The PDK used here is ASAP7 with modified .lib files: the timing, capacitance and power values were changed, while the .lef, .gds and wire RC files are unchanged. All results below are for the modified .lib, and differ from what the original PDK gives.

<file path="src/rtl/pipeline_set_controller.sv">
// pipeline_set_controller
//   Sequencer for a settable ring of pipeline registers. Gathers one seed word
//   per stage over a valid/ready port, then on start strobes set for a cycle,
//   lets the ring circulate for a programmed number of cycles and pulses done.
//   Everything except cfg_ready_o is registered; the output flops are decoded
//   from the next state so each one tracks the state it belongs to.
module pipeline_set_controller #(
  parameter int BIT_WIDTH        = 8,
  parameter int NUMBER_OF_STAGES = 4,
  parameter int COUNT_WIDTH      = 16
) (
  input  logic                                  clk_i,
  input  logic                                  reset_n_i,
  input  logic                                  cfg_valid_i,
  input  logic [BIT_WIDTH-1:0]                  cfg_data_i,
  output logic                                  cfg_ready_o,
  input  logic                                  start_i,
  input  logic [COUNT_WIDTH-1:0]                run_cycles_i,
  input  logic                                  abort_i,
  output logic                                  set_o,
  output logic [BIT_WIDTH*NUMBER_OF_STAGES-1:0] set_data_o,
  output logic                                  armed_o,
  output logic                                  busy_o,
  output logic                                  done_o
);

  // Index must be at least one bit wide even for a single-stage ring.
  localparam int IDX_W = (NUMBER_OF_STAGES > 1) ? $clog2(NUMBER_OF_STAGES) : 1;
  localparam logic [IDX_W-1:0] LAST_IDX = IDX_W'(NUMBER_OF_STAGES - 1);
  localparam int DW = BIT_WIDTH * NUMBER_OF_STAGES;

  typedef enum logic [2:0] {
    S_IDLE  = 3'd0,
    S_LOAD  = 3'd1,
    S_ARMED = 3'd2,
    S_SET   = 3'd3,
    S_RUN   = 3'd4,
    S_DONE  = 3'd5
  } state_e;

  state_e                 state_q, state_d;
  logic [IDX_W-1:0]       idx_q, idx_d;
  logic [COUNT_WIDTH-1:0] cnt_q, cnt_d;
  logic [DW-1:0]          set_data_q, set_data_d;
  logic                   set_q, armed_q, busy_q, done_q;

  logic                   cfg_hs;
  logic                   wr_en;
  logic [IDX_W-1:0]       wr_idx;

  // Abort suppresses the handshake so a word offered alongside it is dropped.
  assign cfg_ready_o = ((state_q == S_IDLE) || (state_q == S_LOAD)) && !abort_i;
  assign cfg_hs      = cfg_valid_i && cfg_ready_o;

  // Next-state logic: seed collection, start acceptance and run countdown.
  always_comb begin
    state_d = state_q;
    idx_d   = idx_q;
    cnt_d   = cnt_q;
    wr_en   = 1'b0;
    wr_idx  = idx_q;

    unique case (state_q)
      S_IDLE: begin
        if (cfg_hs) begin
          wr_en  = 1'b1;
          wr_idx = '0;
          if (NUMBER_OF_STAGES == 1) begin
            idx_d   = '0;
            state_d = S_ARMED;
          end else begin
            idx_d   = IDX_W'(1);
            state_d = S_LOAD;
          end
        end
      end

      S_LOAD: begin
        if (cfg_hs) begin
          wr_en = 1'b1;
          if (idx_q == LAST_IDX) begin
            idx_d   = '0;
            state_d = S_ARMED;
          end else begin
            idx_d = idx_q + IDX_W'(1);
          end
        end
      end

      // Run length is captured here so later changes on run_cycles_i are inert.
      S_ARMED: begin
        if (start_i) begin
          cnt_d   = run_cycles_i;
          state_d = S_SET;
        end
      end

      S_SET: begin
        if (cnt_q == '0) state_d = S_DONE;
        else             state_d = S_RUN;
      end

      // Exit on the cycle the counter reads 1, so RUN lasts exactly the
      // programmed length and the counter stops at 0 rather than wrapping.
      S_RUN: begin
        cnt_d = cnt_q - COUNT_WIDTH'(1);
        if (cnt_q <= COUNT_WIDTH'(1)) begin
          cnt_d   = '0;
          state_d = S_DONE;
        end
      end

      S_DONE:  state_d = S_IDLE;

      default: state_d = S_IDLE;
    endcase

    // Abort overrides everything, including a start seen in ARMED.
    if (abort_i) begin
      state_d = S_IDLE;
      idx_d   = '0;
      cnt_d   = '0;
    end
  end

  // Seed word write into the packed stage image.
  always_comb begin
    set_data_d = set_data_q;
    for (int i = 0; i < NUMBER_OF_STAGES; i++) begin
      if (wr_en && (wr_idx == IDX_W'(i)))
        set_data_d[i*BIT_WIDTH +: BIT_WIDTH] = cfg_data_i;
    end
  end

  // State, index, counter and seed image registers.
  always_ff @(posedge clk_i) begin
    if (!reset_n_i) begin
      state_q    <= S_IDLE;
      idx_q      <= '0;
      cnt_q      <= '0;
      set_data_q <= '0;
    end else begin
      state_q    <= state_d;
      idx_q      <= idx_d;
      cnt_q      <= cnt_d;
      set_data_q <= set_data_d;
    end
  end

  // Registered status outputs, decoded from the state being entered.
  always_ff @(posedge clk_i) begin
    if (!reset_n_i) begin
      set_q   <= 1'b0;
      armed_q <= 1'b0;
      busy_q  <= 1'b0;
      done_q  <= 1'b0;
    end else begin
      set_q   <= (state_d == S_SET);
      armed_q <= (state_d == S_ARMED);
      busy_q  <= (state_d == S_SET) || (state_d == S_RUN);
      done_q  <= (state_d == S_DONE);
    end
  end

  assign set_o      = set_q;
  assign set_data_o = set_data_q;
  assign armed_o    = armed_q;
  assign busy_o     = busy_q;
  assign done_o     = done_q;

endmodule
</file>
<file path="config.mk">
export PLATFORM = asap7
export DESIGN_NAME = pipeline_set_controller
export DESIGN_NICKNAME = d
export VERILOG_FILES = /design/src/rtl/pipeline_set_controller.sv
export SDC_FILE = /design/constraint.sdc
export NUM_CORES = 1
export LEC_CHECK = 0
export BC_NLDM_LIB_FILES = /design/modified/asap7sc7p5t_AO_RVT_FF_nldm_211120.lib /design/modified/asap7sc7p5t_INVBUF_RVT_FF_nldm_220122.lib /design/modified/asap7sc7p5t_OA_RVT_FF_nldm_211120.lib /design/modified/asap7sc7p5t_SIMPLE_RVT_FF_nldm_211120.lib /design/modified/asap7sc7p5t_SEQ_RVT_FF_nldm_220123.lib
export BUFFER_PORTS_ARGS = -buffer_cell BUFx4_ASAP7_75t_R
export CAP_MARGIN = 10
export CORE_MARGIN = 1.5
export CORE_UTILIZATION = 35
export CORNER = BC
export DETAILED_ROUTE_END_ITERATION = 6
export SLEW_MARGIN = 30
export SYNTH_ARGS = -nofsm -noshare
export SYNTH_HDL_FRONTEND = slang
export SYNTH_SLANG_ARGS = --single-unit
</file>
<file path="constraint.sdc">
# times in ps, capacitances in fF
create_clock -name clk_i -period 440 [get_ports clk_i]
set_input_delay 88 -clock clk_i [delete_from_list [all_inputs] [get_ports clk_i]]
set_output_delay 88 -clock clk_i [all_outputs]
set_load 2 [all_outputs]
</file>
<file path="asap7_excerpts/config.mk">
# From asap7/config.mk (excerpt)
# A value set with ?= is a default, which the design's own settings replace.
export DONT_USE_CELLS          = *x1p*_ASAP7* *xp*_ASAP7*
export DONT_USE_CELLS          += SDF* ICG*
export PLACE_DENSITY ?= 0.60
export MIN_ROUTING_LAYER       ?= M2
export MIN_CLK_ROUTING_LAYER   ?= M4
export MAX_ROUTING_LAYER       ?= M7
</file>
<file path="asap7_excerpts/tech.lef">
# From asap7/lef/asap7_tech_1x_201209.lef (excerpt)
LAYER M2
  TYPE ROUTING ;
  DIRECTION HORIZONTAL ;
  WIDTH 0.018 ;
  PITCH 0.045 0.036 ;
END M2
LAYER M3
  TYPE ROUTING ;
  DIRECTION VERTICAL ;
  PITCH 0.036 ;
  WIDTH 0.018 ;
END M3
LAYER M4
  TYPE ROUTING ;
  DIRECTION HORIZONTAL ;
  PITCH 0.048 ;
  WIDTH 0.024 ;
END M4
LAYER M5
  TYPE ROUTING ;
  DIRECTION VERTICAL ;
  PITCH 0.048 ;
  WIDTH 0.024 ;
END M5
LAYER M6
  TYPE ROUTING ;
  DIRECTION HORIZONTAL ;
  PITCH 0.064 ;
  WIDTH 0.032 ;
END M6
LAYER M7
  TYPE ROUTING ;
  DIRECTION VERTICAL ;
  PITCH 0.064 ;
  WIDTH 0.032 ;
  TYPE ROUTING ;
  DIRECTION VERTICAL ;
END M7
# From asap7/lef/asap7sc7p5t_28_R_1x_220121a.lef (excerpt)
SITE asap7sc7p5t
  CLASS CORE ;
  SIZE 0.054 BY 0.270 ;
END asap7sc7p5t
</file>
<file path="asap7_excerpts/setRC.tcl">
# From asap7/setRC.tcl (excerpt)
# kohm/um and fF/um, for estimates until the routed wires are extracted.
set_layer_rc -layer M2 -resistance 4.62311E-02 -capacitance 1.84542E-01
set_layer_rc -layer M3 -resistance 3.63251E-02 -capacitance 1.53955E-01
set_layer_rc -layer M4 -resistance 2.03083E-02 -capacitance 1.89434E-01
set_layer_rc -layer M5 -resistance 1.93005E-02 -capacitance 1.71593E-01
set_layer_rc -layer M6 -resistance 1.18619E-02 -capacitance 1.76146E-01
set_layer_rc -layer M7 -resistance 1.25311E-02 -capacitance 1.47030E-01
set_wire_rc -signal -resistance 3.23151E-02 -capacitance 1.73323E-01
set_wire_rc -clock -resistance 5.13971E-02 -capacitance 1.44549E-01
</file>
<file path="asap7_excerpts/modified/cells.lib">
/* Modified .lib (not the original ASAP7 values) */
/* An excerpt, not the whole library; the values are the modified ones that the flow read. Cells:
   for some kinds of gate, the type with the most instances after synthesis of the first run. It
   also covers part of the worst setup path after synthesis of the first run. Delay tables are given
   for some arcs of that path, cut to the rows and columns near its slews and loads. Where several
   tables fit an arc's edges, the slowest sets its delay; tables that set no delay on this path are
   left out. Further tables are examples, with their first few index points only. Units and nominal
   conditions, the same in each file, are given once. Other cells, attributes and tables are
   omitted. */
/* /design/modified/asap7sc7p5t_AO_RVT_FF_nldm_211120.lib (modified) */
library (asap7sc7p5t_AO_RVT_FF_nldm_211120) {
  delay_model : table_lookup;
  capacitive_load_unit (1,ff);
  leakage_power_unit : "1pW";
  time_unit : "1ps";
  voltage_unit : "1V";
  input_threshold_pct_fall : 50;
  input_threshold_pct_rise : 50;
  nom_voltage : 0.77;
  output_threshold_pct_fall : 50;
  output_threshold_pct_rise : 50;
  slew_lower_threshold_pct_fall : 10;
  slew_lower_threshold_pct_rise : 10;
  slew_upper_threshold_pct_fall : 90;
  slew_upper_threshold_pct_rise : 90;
  lu_table_template (delay_template_7x7_x1) {
    variable_1 : input_net_transition;
    variable_2 : total_output_net_capacitance;
  }
  cell (AO32x1_ASAP7_75t_R) {
    area : 0.11664;
    leakage_power () {
      value : 47.8191;
    }
    pin (Y) {
      direction : output;
      function : "(A1 * A2 * A3) + (B1 * B2)";
      timing () {
        related_pin : "A1";
        timing_sense : positive_unate;
        timing_type : combinational;
        cell_rise (delay_template_7x7_x1) {
          index_1 ("5, 10, 20");
          index_2 ("0.72, 1.44");
          values ( \
            "17.4439, 20.2278", \
            "18.8524, 21.6301", \
            "21.6842, 24.4572" \
          );
        }
      }
    }
    pin (A1) {
      direction : input;
      capacitance : 0.561492;
      rise_capacitance : 0.556543;
      fall_capacitance : 0.561492;
    }
    pin (A2) {
      direction : input;
      capacitance : 0.474434;
      rise_capacitance : 0.474434;
      fall_capacitance : 0.471052;
    }
    pin (A3) {
      direction : input;
      capacitance : 0.522622;
      rise_capacitance : 0.522622;
      fall_capacitance : 0.51897;
    }
    pin (B1) {
      direction : input;
      capacitance : 0.490768;
      rise_capacitance : 0.490011;
      fall_capacitance : 0.490768;
    }
    pin (B2) {
      direction : input;
      capacitance : 0.44752;
      rise_capacitance : 0.44752;
      fall_capacitance : 0.442335;
    }
  }
}
/* /design/modified/asap7sc7p5t_INVBUF_RVT_FF_nldm_220122.lib (modified) */
library (asap7sc7p5t_INVBUF_RVT_FF_nldm_211120) {
  lu_table_template (delay_template_7x7_x1) {
    variable_1 : input_net_transition;
    variable_2 : total_output_net_capacitance;
  }
  cell (BUFx2_ASAP7_75t_R) {
    area : 0.0729;
    leakage_power () {
      value : 67.8433;
    }
    pin (Y) {
      direction : output;
      function : "A";
      timing () {
        related_pin : "A";
        timing_sense : positive_unate;
        timing_type : combinational;
        cell_fall (delay_template_7x7_x1) {
          index_1 ("10, 20, 40");
          index_2 ("5.76, 11.52");
          values ( \
            "18.9282, 25.1741", \
            "21.7515, 27.9594", \
            "26.2633, 32.5527" \
          );
        }
      }
    }
    pin (A) {
      direction : input;
      capacitance : 0.565501;
      rise_capacitance : 0.565501;
      fall_capacitance : 0.565172;
    }
  }
  cell (INVx1_ASAP7_75t_R) {
    area : 0.04374;
    leakage_power () {
      value : 20.8744;
    }
    pin (Y) {
      direction : output;
      function : "!A";
      timing () {
        related_pin : "A";
        timing_sense : negative_unate;
        timing_type : combinational;
        cell_rise (delay_template_7x7_x1) {
          index_1 ("5, 10, 20");
          index_2 ("1.44, 2.88");
          values ( \
            "5.68443, 8.75088", \
            "7.01793, 10.0706", \
            "9.24368, 12.8594" \
          );
        }
      }
    }
    pin (A) {
      direction : input;
      capacitance : 0.738413;
      rise_capacitance : 0.738372;
      fall_capacitance : 0.738413;
    }
  }
}
/* /design/modified/asap7sc7p5t_OA_RVT_FF_nldm_211120.lib (modified) */
library (asap7sc7p5t_OA_RVT_FF_nldm_211120) {
  lu_table_template (delay_template_7x7_x1) {
    variable_1 : input_net_transition;
    variable_2 : total_output_net_capacitance;
  }
  power_lut_template (power_template_7x7_x1) {
    variable_1 : input_transition_time;
    variable_2 : total_output_net_capacitance;
  }
  cell (OA211x2_ASAP7_75t_R) {
    area : 0.11664;
    leakage_power () {
      value : 82.4025;
    }
    pin (Y) {
      direction : output;
      function : "(A1 * B * C) + (A2 * B * C)";
      timing () {
        related_pin : "B";
        timing_sense : positive_unate;
        timing_type : combinational;
        when : "(A1 * !A2 * C)";
        cell_rise (delay_template_7x7_x1) {
          index_1 ("10, 20, 40");
          index_2 ("1.44, 2.88");
          values ( \
            "15.3334, 17.4306", \
            "16.8921, 18.9896", \
            "19.3308, 21.4462" \
          );
        }
      }
      internal_power () {
        related_pin : "C";
        when : "(!A1 * A2 * B)";
        rise_power (power_template_7x7_x1) {
          index_1 ("5, 10, 20");
          index_2 ("1.44, 2.88, 5.76");
          values ( \
            "0.191078, 0.196073, 0.203762", \
            "0.189306, 0.194132, 0.201887", \
            "0.187107, 0.191184, 0.193562" \
          );
        }
      }
    }
    pin (A1) {
      direction : input;
      capacitance : 0.671046;
      rise_capacitance : 0.665432;
      fall_capacitance : 0.671046;
    }
    pin (A2) {
      direction : input;
      capacitance : 0.70732;
      rise_capacitance : 0.706883;
      fall_capacitance : 0.70732;
    }
    pin (B) {
      direction : input;
      capacitance : 0.541901;
      rise_capacitance : 0.541901;
      fall_capacitance : 0.533561;
    }
    pin (C) {
      direction : input;
      capacitance : 0.554604;
      rise_capacitance : 0.554604;
      fall_capacitance : 0.544536;
    }
  }
  cell (OAI21x1_ASAP7_75t_R) {
    area : 0.11664;
    pin (Y) {
      direction : output;
      function : "(!A1 * !A2) + (!B)";
      timing () {
        related_pin : "B";
        timing_sense : negative_unate;
        timing_type : combinational;
        when : "(!A1 * A2)";
        cell_fall (delay_template_7x7_x1) {
          index_1 ("20, 40, 80");
          index_2 ("5.76, 11.52");
          values ( \
            "15.4667, 23.836", \
            "19.578, 28.3446", \
            "25.0045, 36.3969" \
          );
        }
      }
    }
    pin (A1) {
      direction : input;
      capacitance : 1.53662;
      rise_capacitance : 1.53662;
      fall_capacitance : 1.5189;
    }
    pin (A2) {
      direction : input;
      capacitance : 1.33786;
      rise_capacitance : 1.33624;
      fall_capacitance : 1.33786;
    }
    pin (B) {
      direction : input;
      capacitance : 1.70982;
      rise_capacitance : 1.70905;
      fall_capacitance : 1.70982;
    }
  }
}
/* /design/modified/asap7sc7p5t_SIMPLE_RVT_FF_nldm_211120.lib (modified) */
library (asap7sc7p5t_SIMPLE_RVT_FF_nldm_250407) {
  lu_table_template (delay_template_7x7) {
    variable_1 : input_net_transition;
    variable_2 : total_output_net_capacitance;
  }
  power_lut_template (power_template_7x7) {
    variable_1 : input_transition_time;
    variable_2 : total_output_net_capacitance;
  }
  cell (AND3x1_ASAP7_75t_R) {
    area : 0.08748;
    cell_leakage_power : 36.1101;
    leakage_power () {
      value : 36.1101;
    }
    pin (Y) {
      direction : output;
      function : "(A * B * C)";
    }
    pin (A) {
      direction : input;
      capacitance : 0.875451;
      rise_capacitance : 0.874245;
      fall_capacitance : 0.875451;
    }
    pin (B) {
      direction : input;
      capacitance : 0.820679;
      rise_capacitance : 0.820679;
      fall_capacitance : 0.80571;
    }
    pin (C) {
      direction : input;
      capacitance : 0.864859;
      rise_capacitance : 0.864859;
      fall_capacitance : 0.848861;
    }
  }
  cell (AND4x1_ASAP7_75t_R) {
    area : 0.10206;
    pin (Y) {
      direction : output;
      function : "(A * B * C * D)";
      timing () {
        related_pin : "C";
        timing_sense : positive_unate;
        timing_type : combinational;
        cell_rise (delay_template_7x7) {
          index_1 ("5, 10, 20, 40");
          index_2 ("1.44, 2.88, 5.76");
          values ( \
            "28.6954, 34.4591, 44.4426", \
            "29.5929, 35.3448, 45.3373", \
            "31.2937, 37.0412, 47.0444", \
            "34.02, 39.8961, 50.0371" \
          );
        }
      }
    }
    pin (A) {
      direction : input;
      capacitance : 0.881171;
      rise_capacitance : 0.87956;
      fall_capacitance : 0.881171;
    }
    pin (B) {
      direction : input;
      capacitance : 0.822571;
      rise_capacitance : 0.822571;
      fall_capacitance : 0.808443;
    }
    pin (C) {
      direction : input;
      capacitance : 0.820229;
      rise_capacitance : 0.820229;
      fall_capacitance : 0.804847;
    }
    pin (D) {
      direction : input;
      capacitance : 0.844275;
      rise_capacitance : 0.844275;
      fall_capacitance : 0.827916;
    }
  }
  cell (NAND2x1_ASAP7_75t_R) {
    area : 0.08748;
    cell_leakage_power : 50.3857;
    leakage_power () {
      value : 50.3857;
    }
    pin (Y) {
      direction : output;
      function : "(!A) + (!B)";
      timing () {
        related_pin : "B";
        timing_sense : negative_unate;
        timing_type : combinational;
        cell_rise (delay_template_7x7) {
          index_1 ("20, 40");
          index_2 ("0.72, 1.44");
          values ( \
            "9.44343, 12.0696", \
            "12.5299, 15.9706" \
          );
        }
      }
      internal_power () {
        related_pin : "B";
        rise_power (power_template_7x7) {
          index_1 ("5, 10, 20");
          index_2 ("0.72, 1.44, 2.88");
          values ( \
            "0.217553, 0.237856, 0.256433", \
            "0.198421, 0.216036, 0.236525", \
            "0.191658, 0.202196, 0.216333" \
          );
        }
      }
    }
    pin (A) {
      direction : input;
      capacitance : 1.19767;
      rise_capacitance : 1.19767;
      fall_capacitance : 1.16029;
    }
    pin (B) {
      direction : input;
      capacitance : 1.19941;
      rise_capacitance : 1.19762;
      fall_capacitance : 1.19941;
    }
  }
  cell (NOR2x1_ASAP7_75t_R) {
    area : 0.08748;
    cell_leakage_power : 24.3126;
    leakage_power () {
      value : 24.3126;
    }
    pin (Y) {
      direction : output;
      function : "(!A * !B)";
      timing () {
        related_pin : "A";
        timing_sense : negative_unate;
        timing_type : combinational;
        cell_rise (delay_template_7x7) {
          index_1 ("5, 10, 20");
          index_2 ("0.72, 1.44");
          values ( \
            "7.68816, 9.82867", \
            "9.06912, 11.278", \
            "10.8482, 13.4818" \
          );
        }
      }
    }
    pin (A) {
      direction : input;
      capacitance : 1.52522;
      rise_capacitance : 1.47385;
      fall_capacitance : 1.52522;
    }
    pin (B) {
      direction : input;
      capacitance : 1.54587;
      rise_capacitance : 1.54587;
      fall_capacitance : 1.54312;
    }
  }
  cell (OR3x1_ASAP7_75t_R) {
    area : 0.08748;
    cell_leakage_power : 37.1314;
    leakage_power () {
      value : 37.1314;
    }
    pin (Y) {
      direction : output;
      function : "(A) + (B) + (C)";
      timing () {
        related_pin : "A";
        timing_sense : positive_unate;
        timing_type : combinational;
        cell_rise (delay_template_7x7) {
          index_1 ("5, 10, 20");
          index_2 ("0.72, 1.44, 2.88");
          values ( \
            "7.38929, 8.92891, 11.8147", \
            "8.43023, 9.9718, 12.8631", \
            "9.85206, 11.4158, 14.3468" \
          );
        }
      }
    }
    pin (A) {
      direction : input;
      capacitance : 0.68638;
      rise_capacitance : 0.68638;
      fall_capacitance : 0.68509;
    }
    pin (B) {
      direction : input;
      capacitance : 0.643846;
      rise_capacitance : 0.631533;
      fall_capacitance : 0.643846;
    }
    pin (C) {
      direction : input;
      capacitance : 0.678581;
      rise_capacitance : 0.664821;
      fall_capacitance : 0.678581;
    }
  }
  cell (XNOR2x2_ASAP7_75t_R) {
    area : 0.16038;
    cell_leakage_power : 78.7262;
    leakage_power () {
      value : 78.7262;
    }
    pin (Y) {
      direction : output;
      function : "(A * B) + (!A * !B)";
      timing () {
        related_pin : "A";
        timing_sense : non_unate;
        timing_type : combinational;
        cell_rise (delay_template_7x7) {
          index_1 ("5, 10");
          index_2 ("1.44, 2.88, 5.76");
          values ( \
            "25.9191, 28.7534, 33.8419", \
            "27.3634, 30.2044, 35.2878" \
          );
        }
      }
    }
    pin (A) {
      direction : input;
      capacitance : 1.02813;
      rise_capacitance : 1.02204;
      fall_capacitance : 1.02813;
    }
    pin (B) {
      direction : input;
      capacitance : 0.963623;
      rise_capacitance : 0.963623;
      fall_capacitance : 0.872306;
    }
  }
}
/* /design/modified/asap7sc7p5t_SEQ_RVT_FF_nldm_220123.lib (modified) */
library (asap7sc7p5t_SEQ_RVT_FF_nldm_220123) {
  lu_table_template (delay_template_7x7) {
    variable_1 : input_net_transition;
    variable_2 : total_output_net_capacitance;
  }
  power_lut_template (passive_power_template_7x1) {
    variable_1 : input_transition_time;
  }
  cell (DFFHQNx1_ASAP7_75t_R) {
    area : 0.2916;
    leakage_power () {
      value : 67.8141;
    }
    pin (QN) {
      direction : output;
      function : "IQN";
      timing () {
        related_pin : "CLK";
        timing_sense : non_unate;
        timing_type : rising_edge;
        cell_rise (delay_template_7x7) {
          index_1 ("5, 10");
          index_2 ("0.72, 1.44");
          values ( \
            "35.1051, 38.5696", \
            "36.7409, 40.1641" \
          );
        }
      }
    }
    pin (CLK) {
      direction : input;
      capacitance : 0.553331;
      rise_capacitance : 0.548496;
      fall_capacitance : 0.553331;
      internal_power () {
        when : "(!D * !QN)";
        fall_power (passive_power_template_7x1) {
          index_1 ("5, 10, 20");
          values ( \
            "0.846728, 0.839893, 0.83381" \
          );
        }
      }
    }
    pin (D) {
      direction : input;
      capacitance : 0.658631;
      rise_capacitance : 0.658631;
      fall_capacitance : 0.656411;
    }
    ff (IQN,IQNN) {
      clocked_on : "CLK";
      next_state : "!D";
    }
  }
}
</file>
(results with the modified .lib)
Use of the excerpt's cells after synthesis of the first run:

Instances and area
* DFFHQNx1: number 57, area of all instances 16.621 µm²
* INVx1: number 57, area of all instances 2.493 µm²
* NAND2x1: number 47, area of all instances 4.112 µm²
* OA211x2: number 36, area of all instances 4.199 µm²
* BUFx2: number 21, area of all instances 1.531 µm²
* AND3x1: number 15, area of all instances 1.312 µm²
* AO32x1: number 12, area of all instances 1.400 µm²
* AND4x1: number 10, area of all instances 1.021 µm²
* OR3x1: number 9, area of all instances 0.787 µm²
* NOR2x1: number 6, area of all instances 0.525 µm²
* OAI21x1: number 4, area of all instances 0.467 µm²
* XNOR2x2: number 1, area of all instances 0.160 µm²
* types not in the excerpt (20): number 64, area of all instances 7.596 µm²
* all cells: number 339, area of all instances 42.224 µm²

Slew, load and delay along the worst setup path after synthesis of the first run:

Ideal clock, no wire load.

* kind: input to register
* arrival at the input port: 88.0 ps

Arc by arc
* INVx1: timing arc A -> Y, transitions fall -> rise, input transition 0.0 ps, fanout 3, output load 2.78 fF, arc delay 7.2 ps
* AND4x1: timing arc C -> Y, transitions rise -> rise, input transition 14.0 ps, fanout 3, output load 3.63 fF, arc delay 38.6 ps
* OAI21x1: timing arc B -> Y, transitions rise -> fall, input transition 33.0 ps, fanout 7, output load 7.76 fF, arc delay 21.1 ps
* BUFx2: timing arc A -> Y, transitions fall -> fall, input transition 30.9 ps, fanout 10, output load 8.06 fF, arc delay 26.7 ps
* NAND2x1: timing arc B -> Y, transitions fall -> rise, input transition 21.0 ps, fanout 1, output load 0.54 fF, arc delay 8.9 ps
* OA211x2: timing arc B -> Y, transitions rise -> rise, input transition 11.2 ps, fanout 1, output load 0.66 fF, arc delay 14.4 ps

* arrival time: 205.0 ps
* data required time: 424.4 ps
* slack: 219.5 ps

(results with the modified .lib)
==> flow_metrics.py, run 1 <==
metrics = {
    "synthesis": {
        "syn_avg_cell_area_sq_um": 0.125,
        "seq_area_frac_synth_pct": 39.4,
        "synth_commonest_cells": "57 x DFFHQNx1, 57 x INVx1, 47 x NAND2x1, 36 x OA211x2, 21 x BUFx2",
        "synth_seq_cells": 57,
        "yosys.area.top_type": "DFFHQNx1",
        "yosysUniqueCellTypes": 32,
        "ys.flop_type": "DFFHQNx1",
        "async_reset_ff_share_pct": 0,
        "syn_area_sq_um": 42.2,
        "synth_fp_nets": 368,
        "synthTopCellsByArea": "DFFHQNx1 39%, OA211x2 9.9%, NAND2x1 9.7%",
        "syn_inst": 339,
        "synth_top_cell_area_share_pct": 39.4,
        "yosysWarnings": 1,
    },
    "critical_path": {
        "cp-startpoint": "state_q[0]",
        "arrival_ps": 287,
        "crit_type": "reg -> reg",
        "crit_fanout": 21,
        "critPathLaunchType": "register",
        "cpPeakStageDelay_ps": 58,
        "worstReg2RegStart": "state_q[0]",
        "required_ps": 479,
        "cp_common_cell": "AO32x1",
        "critical-path-slowest-cell": "DFFHQNx1",
        "crit_chain": "AND2x2 -> NAND2x2 -> NOR2x2 -> AO32x1 -> AO32x1",
        "endpoint_kind": "register",
    },
    "cells_and_area": {
        "n_antenna_cell": 0,
        "fin_cells": 476,
        "drive_gt1_share_pct": 36.1,
        "fin_nets": 420,
        "area_delta_synth_final_pct": 20.2,
    },
    "timing": {
        "setup_ws_ps": 193,
        "hold_violations": 0,
        "setup_viol": 0,
        "timing.fmax_mhz": 4040,
        "period_share_pct": 56.2,
        "fin_setup_tns_ps": 0,
        "drv_slew": 0,
        "fin_crit_ps": 247,
        "rsz0062_at_grt": "false",
        "fin_skew_ps": 2.47,
        "worst_pin_slew_ps": 93.9,
        "relSlewSlack_pct": 70.7,
    },
    "cts": {
        "cts.clk_slew.worst_paths_ps": 15,
        "cts_buffers": 9,
        "postCtsSetupBuffers": 0,
        "cts_hold_buf": 0,
        "clockBufferDepth": 2,
        "cts_sinks": 57,
        "cts_tree": "done",
        "clkLatencyLatePin_ps": 41,
        "cts_resized": 0,
        "cts-root-buf": "BUFx4",
        "htree_levels": 3,
    },
    "floorplanning": {
        "core_sq_um": 118,
        "io_pins": 66,
        "die_w_microns": 14.0,
        "fp-row-count": 40,
        "initial_core_util_pct": 35.7,
        "die_area_sq_um": 196,
        "die-height_microns": 14.0,
    },
    "min_path": {
        "hold_start": "set_data_o[13]",
        "hold_class": "reg -> reg",
    },
    "run_status": {
        "status": "completed",
    },
    "grt": {
        "grt_start_max_net_pins": 35,
        "grt_pass1_wl_mm": 1.45,
        "grt_overflow": 0,
        "grt_pass1_vias": 2996,
        "track_usage_pct": 5.78,
    },
    "run": {
        "maxCapViolations": 0,
    },
    "drt": {
        "num_vias": 3209,
        "totalWireLength_microns": 913,
        "drtPass1Iterations": 3,
        "antenna_left": 0,
        "first_iter_violations": 113,
        "drc": 0,
        "viasPerCell": 6.74,
        "wl_per_cell_microns": 1.92,
    },
    "pwr": {
        "ir_drop_mv": 2.83,
        "power.density_nw_per_um2": 7670,
        "p_leak_nw": 20.3,
    },
    "placement": {
        "place_ws_ps": 190,
        "gp_congestion": 0.519,
        "hpwl_microns": 669,
        "placedCellCount": 460,
        "io_buffer_count": 65,
    },
}
==> per-layer routing <==
metal  GRT usage [%]  share of wire, %  vias up  routed length (microns)
M7                 0                 0        -                        0
M6                 0                 0        0                        0
M2              12.9                41     1700                      372
M3              10.5                45      181                      414
M1                 -                 -     1273                        -
M4              1.68               7.9       53                       72
M5              3.26               5.8        2                       53
==> report_power, final <==
part           internal (mW)  switching (mW)  total [mW]
combinational         0.0130          0.0142      0.0273
clock                 0.0500          0.0806       0.131
sequential             0.229         0.00207       0.231
==> stage by stage <==
step	power [mW]	utilization (%)	area, sq um	hold slack (ps)
after floorplan	0.253	-	42.2	50.9
after global placement	0.267	41.6	49.3	51.8
after detailed placement	0.267	41.6	49.3	51.6
after CTS	0.392	42.9	50.8	52.2
after global routing	0.400	42.9	50.8	52.9
final	0.389	42.9	50.8	52.1
==> logic make-up (layout without fill, tap and decap cells) <==
logic type / count (synthesis) / in the layout / synth area share, %
and+or+nand+nor: 115 / 115 / 26.4
AOI/OAI and AO/OA: 85 / 85 / 23.4
buffers and inverters: 81 / 138 / 10.4
DFF: 57 / 57 / 39.4
xor gates and xnor gates: 1 / 1 / 0.380
==> worst max-delay path: cells and delay by family (launching register included) <==
kind | cells | cell delay (ps)
AO/OA/AOI/OAI | 2 | 58
flip-flops | 1 | 58
AND/OR/NAND/NOR | 3 | 125
==> cell type report <==
type | instances | area (sq um)
inverters | 57 | 2.49
repair buffers | 65 | 6.63
clock inverters | 5 | 0.365
flip-flops and latches | 57 | 16.6
multi-input cells | 201 | 21.2
fillers | 619 | 67.6
clock buffers | 11 | 1.11
well taps | 80 | 2.33
==> cell usage in the layout, fill, tap and decap left out, types with 2 or more instances in the layout <==
cell type and count:
AO32x1 12, AND2x2 12, OA211x2 36, AO22x1 2
INVx3 3, AND3x1 15, NAND3x1 4, DFFHQNx1 57
NAND2x1 47, AND5x2 2, AND4x1 10, AND3x2 2
INVx1 57, AO221x1 6, OA21x2 5, BUFx4 74
OR3x1 9, OR4x1 3, NOR2x1 6, AOI21x1 5
OAI21x1 4, AO21x1 12
==> path summary, 6_finish.rpt <==
kind | slack [ps] | endpoint | cells after the start
hold / removal | 52 | set_data_o[13] | 2
setup / recovery | 193 | cnt_q[13] | 5
setup reg to reg | 193 | cnt_q[13] | 5
hold reg to reg | 52 | set_data_o[13] | 2
==> sequential cells by signal, summed over array words and instances (netlist names) <==
| register | count |
|---|---|
| armed_o | 1 |
| busy_o | 1 |
| cnt_q | 16 |
| done_o | 1 |
| idx_q | 2 |
| set_data_o | 32 |
| set_o | 1 |
| state_q | 3 |
No activity file was read; power rests on OpenSTA's default activity.
==> inputs of run 2 (changes only) <==
==> constraint.sdc (replaced) <==
# times in ps, capacitances in fF
create_clock -name clk_i -period 245 [get_ports clk_i]
set_input_delay 49 -clock clk_i [delete_from_list [all_inputs] [get_ports clk_i]]
set_output_delay 49 -clock clk_i [all_outputs]
set_load 2 [all_outputs]
(results with the modified .lib)
==> flow_metrics.py, run 2 (synthesized netlist as in run 1, its figures left out) <==
metrics = {
    "floorplanning": {
        "initial_core_util_pct": 35.7,
        "die_w_microns": 14.0,
        "die-height_microns": 14.0,
        "fp-row-count": 40,
        "core_sq_um": 118,
        "die_area_sq_um": 196,
        "io_pins": 66,
    },
    "cts": {
        "postCtsSetupBuffers": 0,
        "htree_levels": 3,
        "cts.clk_slew.worst_paths_ps": 16,
        "clkLatencyLatePin_ps": 41,
        "clockBufferDepth": 2,
        "cts_sinks": 57,
        "cts_resized": 0,
        "cts_tree": "done",
        "cts_hold_buf": 0,
        "cts-root-buf": "BUFx4",
        "cts_buffers": 9,
    },
    "pwr": {
        "ir_drop_mv": 5.10,
        "p_leak_nw": 22.4,
        "power.density_nw_per_um2": 13600,
    },
    "timing": {
        "relSlewSlack_pct": 72.3,
        "rsz0062_at_grt": "false",
        "period_share_pct": 91.6,
        "fin_crit_ps": 225,
        "fin_setup_tns_ps": 0,
        "setup_viol": 0,
        "timing.fmax_mhz": 4450,
        "hold_violations": 0,
        "drv_slew": 0,
        "setup_ws_ps": 20.5,
        "fin_skew_ps": 2.35,
        "worst_pin_slew_ps": 88.6,
    },
    "drt": {
        "routed-wl-m4_microns": 73,
        "num_vias": 3288,
        "antenna_left": 0,
        "viasPerCell": 6.64,
        "m2Wirelength_microns": 393,
        "first_iter_violations": 67,
        "drc": 0,
        "wl_per_cell_microns": 1.88,
        "route.m3.wl_microns": 415,
        "drtPass1Iterations": 4,
        "totalWireLength_microns": 930,
    },
    "run_status": {
        "status": "completed",
    },
    "critical_path": {
        "endpoint_kind": "register",
        "crit_buf_inv": 0,
        "crit_chain": "AND3x1 -> AND5x2 -> NOR2x2 -> AO32x1 -> AO32x1",
        "cpPeakStageDelay_ps": 50,
        "cp_top_family": "simple AND/OR/NAND/NOR gates",
        "cp_common_cell": "AO32x1",
        "critPathLaunchType": "register",
        "required_ps": 284,
        "critical-path-slowest-cell": "DFFHQNx1",
        "crit_type": "reg -> reg",
        "arrival_ps": 264,
        "crit_fanout": 18,
    },
    "placement": {
        "gp_congestion": 0.521,
        "hpwl_microns": 686,
        "io_buffer_count": 65,
        "place_ws_ps": 19.0,
    },
    "run": {
        "maxCapViolations": 0,
    },
    "cells_and_area": {
        "fin_nets": 439,
        "area_delta_synth_final_pct": 24.3,
        "final_common_cell": "BUFx4",
        "n_antenna_cell": 0,
        "mostFrequentLayoutCells": "74 x BUFx4, 57 x INVx1, 57 x DFFHQNx1, 47 x NAND2x1, 36 x OA211x2",
        "largest_reg_flops": 32,
        "drive_gt1_share_pct": 39.0,
    },
    "grt": {
        "grt_pass1_vias": 3027,
        "grt_overflow": 0,
        "grt_pass1_wl_mm": 1.51,
        "grt_start_max_net_pins": 35,
        "track_usage_pct": 5.97,
    },
    "min_path": {
        "hold_class": "in -> reg",
    },
}
-- run 2: worst paths after layout --
kind	startpoint	endpoint	slack, ps	depth (start not counted)
setup / recovery	cnt_q[4]	cnt_q[13]	20	5
hold / removal	cfg_data_i[3]	set_data_o[19]	26	2
setup reg to reg	cnt_q[4]	cnt_q[13]	20	5
hold reg to reg	set_data_o[18]	set_data_o[18]	52	2
-- run 2: layer usage --
layer	global-route usage [%]	up-vias	share of wire (%)
M5	2.64	0	5.2
M3	10.7	187	45
M4	2.08	55	7.8
M1	-	1311	-
M7	0	-	0
M6	0	0	0
M2	13.9	1735	42
-- run 2: area by class of cell --
class | instances | area [sq um]
Tap cell | 80 | 2.33
Fill cell | 633 | 65.9
Inverter | 57 | 2.49
Multi-Input combinational cell | 201 | 21.2
Sequential cell | 57 | 16.6
Clock buffer | 10 | 1.04
Timing Repair Buffer | 84 | 8.30
Clock inverter | 6 | 0.510
-- run 2: stage by stage --
stage | power, mW | hold slack [ps] | area (sq um) | util (%) | std cells
floorplan | 0.455 | 50.9 | 42.2 | - | 339
global placement | 0.480 | 51.7 | 50.9 | 43.0 | 479
detailed placement | 0.480 | 51.5 | 50.9 | 43.0 | 479
CTS | 0.719 | 24.9 | 52.5 | 44.3 | 495
global route | 0.732 | 23.3 | 52.5 | 44.3 | 495
finish | 0.713 | 25.8 | 52.5 | 44.3 | 495
-- run 2: where the power goes --
group	leakage, nW	switching [mW]	internal [mW]
Clock	0.842	0.157	0.0912
Sequential	4.22	0.00345	0.412
Combinational	17.4	0.0262	0.0241
==> inputs of run 3 (changes only) <==
--- a/config.mk
+++ b/config.mk
@@ -5,6 +5,7 @@
 export SDC_FILE = /design/constraint.sdc
 export NUM_CORES = 1
 export LEC_CHECK = 0
+export ABC_AREA = 1
 export BC_NLDM_LIB_FILES = /design/modified/asap7sc7p5t_AO_RVT_FF_nldm_211120.lib /design/modified/asap7sc7p5t_INVBUF_RVT_FF_nldm_220122.lib /design/modified/asap7sc7p5t_OA_RVT_FF_nldm_211120.lib /design/modified/asap7sc7p5t_SIMPLE_RVT_FF_nldm_211120.lib /design/modified/asap7sc7p5t_SEQ_RVT_FF_nldm_220123.lib
 export BUFFER_PORTS_ARGS = -buffer_cell BUFx4_ASAP7_75t_R
 export CAP_MARGIN = 10
(results with the modified .lib)
==> flow_metrics.py, run 3 <==
metrics = {
    "cts": {
        "htree_levels": 3,
        "postCtsSetupBuffers": 0,
        "cts.clk_slew.worst_paths_ps": 16,
        "cts_resized": 0,
        "clkLatencyLatePin_ps": 42,
        "cts_sinks": 57,
        "cts_tree": "done",
        "clockBufferDepth": 2,
        "cts-root-buf": "BUFx4",
        "cts_hold_buf": 0,
        "cts_buffers": 9,
    },
    "timing": {
        "relSlewSlack_pct": 71.2,
        "rsz0062_at_grt": "false",
        "fin_crit_ps": 202,
        "setup_viol": 0,
        "drv_slew": 0,
        "hold_violations": 0,
        "timing.fmax_mhz": 4960,
        "worst_pin_slew_ps": 92.0,
        "fin_skew_ps": 2.80,
        "period_share_pct": 82.3,
        "fin_setup_tns_ps": 0,
    },
    "pwr": {
        "power.density_nw_per_um2": 13400,
        "clock_power_share_pct": 35.8,
        "p_sw_share_pct": 28.0,
        "ir_drop_mv": 3.17,
        "switching_power_mw": 0.205,
        "p_int_mw": 0.527,
        "p_leak_nw": 23.0,
        "p_seq_share_pct": 56.6,
        "pwr-share-comb_pct": 7.6,
        "p_total_mw": 0.732,
    },
    "cells_and_area": {
        "area_delta_synth_final_pct": 19.4,
        "drive_gt1_share_pct": 35.0,
        "n_antenna_cell": 0,
        "largest_reg_flops": 32,
        "fin_nets": 487,
        "stdcell_area_sq_um": 54.5,
        "mostFrequentLayoutCells": "96 x INVx1, 74 x BUFx4, 57 x DFFHQNx1, 47 x NAND2x1, 29 x AO21x1",
        "final_common_cell": "INVx1",
    },
    "synthesis": {
        "synth_seq_cells": 57,
        "yosys.area.top_type": "DFFHQNx1",
        "syn_inst": 396,
        "synth_top_cell_area_share_pct": 36.4,
        "synth_fa_ha_area_share_pct": 0,
        "ys.flop_type": "DFFHQNx1",
        "synth_compound_area_share_pct": 27.9,
        "seq_area_frac_synth_pct": 36.4,
        "yosys.area_share.simple_pct": 18.1,
        "yosysWarnings": 1,
        "synth_xor_area_share_pct": 2.11,
        "yosysMostFrequentCell": "INVx1",
        "synth_comb_area_leader": "compound AO/OA/AOI/OAI gates",
        "syn_area_sq_um": 45.7,
        "synth_commonest_cells": "96 x INVx1, 57 x DFFHQNx1, 47 x NAND2x1, 29 x AO21x1, 28 x OAI21x1",
        "synth_fp_nets": 425,
        "yosysUniqueCellTypes": 27,
        "async_reset_ff_share_pct": 0,
        "syn_avg_cell_area_sq_um": 0.115,
        "synthTopCellsByArea": "DFFHQNx1 36%, INVx1 9.2%, NAND2x1 9.0%",
    },
    "floorplanning": {
        "io_pins": 66,
        "fp-row-count": 41,
        "die-height_microns": 14.4,
        "die_area_sq_um": 208,
        "die_w_microns": 14.4,
        "initial_core_util_pct": 36.2,
        "core_sq_um": 126,
    },
    "placement": {
        "gp_congestion": 0.509,
        "placed_cell_area_sq_um": 52.9,
        "io_buffer_count": 65,
        "hpwl_microns": 704,
    },
    "drt": {
        "antenna_left": 0,
        "drtPass1Iterations": 2,
        "viasPerCell": 5.85,
        "num_vias": 3187,
        "totalWireLength_microns": 910,
        "drc": 0,
        "wl_per_cell_microns": 1.67,
        "first_iter_violations": 85,
    },
    "critical_path": {
        "crit_fanout": 9,
        "crit_type": "reg -> reg",
        "critPathLaunchType": "register",
        "reg2reg_depth": 8,
        "worstReg2RegStart": "state_q[0]",
        "required_ps": 283,
        "arrival_ps": 240,
        "reg2reg_slack_ps": 43,
        "endpoint_kind": "register",
        "cp-startpoint": "state_q[0]",
    },
    "min_path": {
        "hold_start": "run_cycles_i[14]",
        "hold-path-cell-count": 3,
        "hold_class": "in -> reg",
    },
    "grt": {
        "grt_pass1_wl_mm": 1.47,
        "track_usage_pct": 5.47,
        "grt_pass1_vias": 3053,
        "grt_overflow": 0,
        "grt_start_max_net_pins": 28,
    },
    "run_status": {
        "status": "completed",
    },
    "run": {
        "maxCapViolations": 0,
    },
}
## run 3: changes by cell type after synthesis, moves of 11 or more
cell,previous run,this run
AO32x1,12,0
INVx1,57,96
INVx2,0,11
OA21x2,5,26
BUFx2,21,5
OA211x2,36,16
OAI21x1,4,28
AO21x1,12,29
AND2x2,12,1
AND3x1,15,1
AOI21x1,5,18
## run 3: per-stage QoR
stage	instances	setup WS, ps	hold slack (ps)	util, %
final	545	43.4	22.1	43.2
after global routing	545	36.4	20.3	43.2
after CTS	545	41.9	21.1	43.2
after detailed placement	529	44.2	41.4	42.0
after global placement	529	46.8	41.6	42.0
after floorplan	396	62.9	41.0	-
## run 3: cell families after synthesis
group | count (synthesis)
flops | 57
xor+xnor | 6
compound gates | 119
simple gates | 87
buf+inv | 127
## run 3: cell type report
class / instances / area, sq um
multi-input cells: 212 / 22.0
clock inverters: 7 / 0.671
well taps: 82 / 2.39
inverters: 109 / 4.99
flip-flops and latches: 57 / 16.6
fillers: 717 / 71.6
repair buffers: 69 / 6.98
clock buffers: 9 / 0.919
## run 3: layer usage
| layer | track usage, % | up-vias | wire length, microns | share of wire [%] |
|---|---|---|---|---|
| M7 | 0 | - | 0 | 0 |
| M6 | 0 | 0 | 0 | 0 |
| M5 | 2.84 | 0 | 57 | 6.3 |
| M4 | 2.29 | 56 | 78 | 8.6 |
| M3 | 9.46 | 157 | 387 | 43 |
| M2 | 12.5 | 1614 | 387 | 43 |
| M1 | - | 1360 | - | - |
## run 3: worst paths after layout
path | endpoint
max | cnt_q[11]
min | cnt_q[14]
max reg2reg | cnt_q[11]
min reg2reg | set_data_o[19]
## run 3: power groups by stage
| stage | Sequential, mW | Clock, mW | Combinational (mW) |
|---|---|---|---|
| global placement | 0.429 | 0 | 0.0561 |
| floorplan | 0.429 | 0 | 0.0347 |
| CTS | 0.415 | 0.267 | 0.0563 |
| detailed placement | 0.429 | 0 | 0.0561 |
| finish | 0.415 | 0.262 | 0.0555 |
| global route | 0.414 | 0.278 | 0.0586 |
## run 3: worst max-delay path: stages (launching register included)
cell and delay, ps:
DFFHQNx1 59, NAND2x1 14, INVx1 9, NAND2x1 29, AOI21x1 45, NAND2x1 19, INVx1 8, OAI21x1 8
INVx2 4
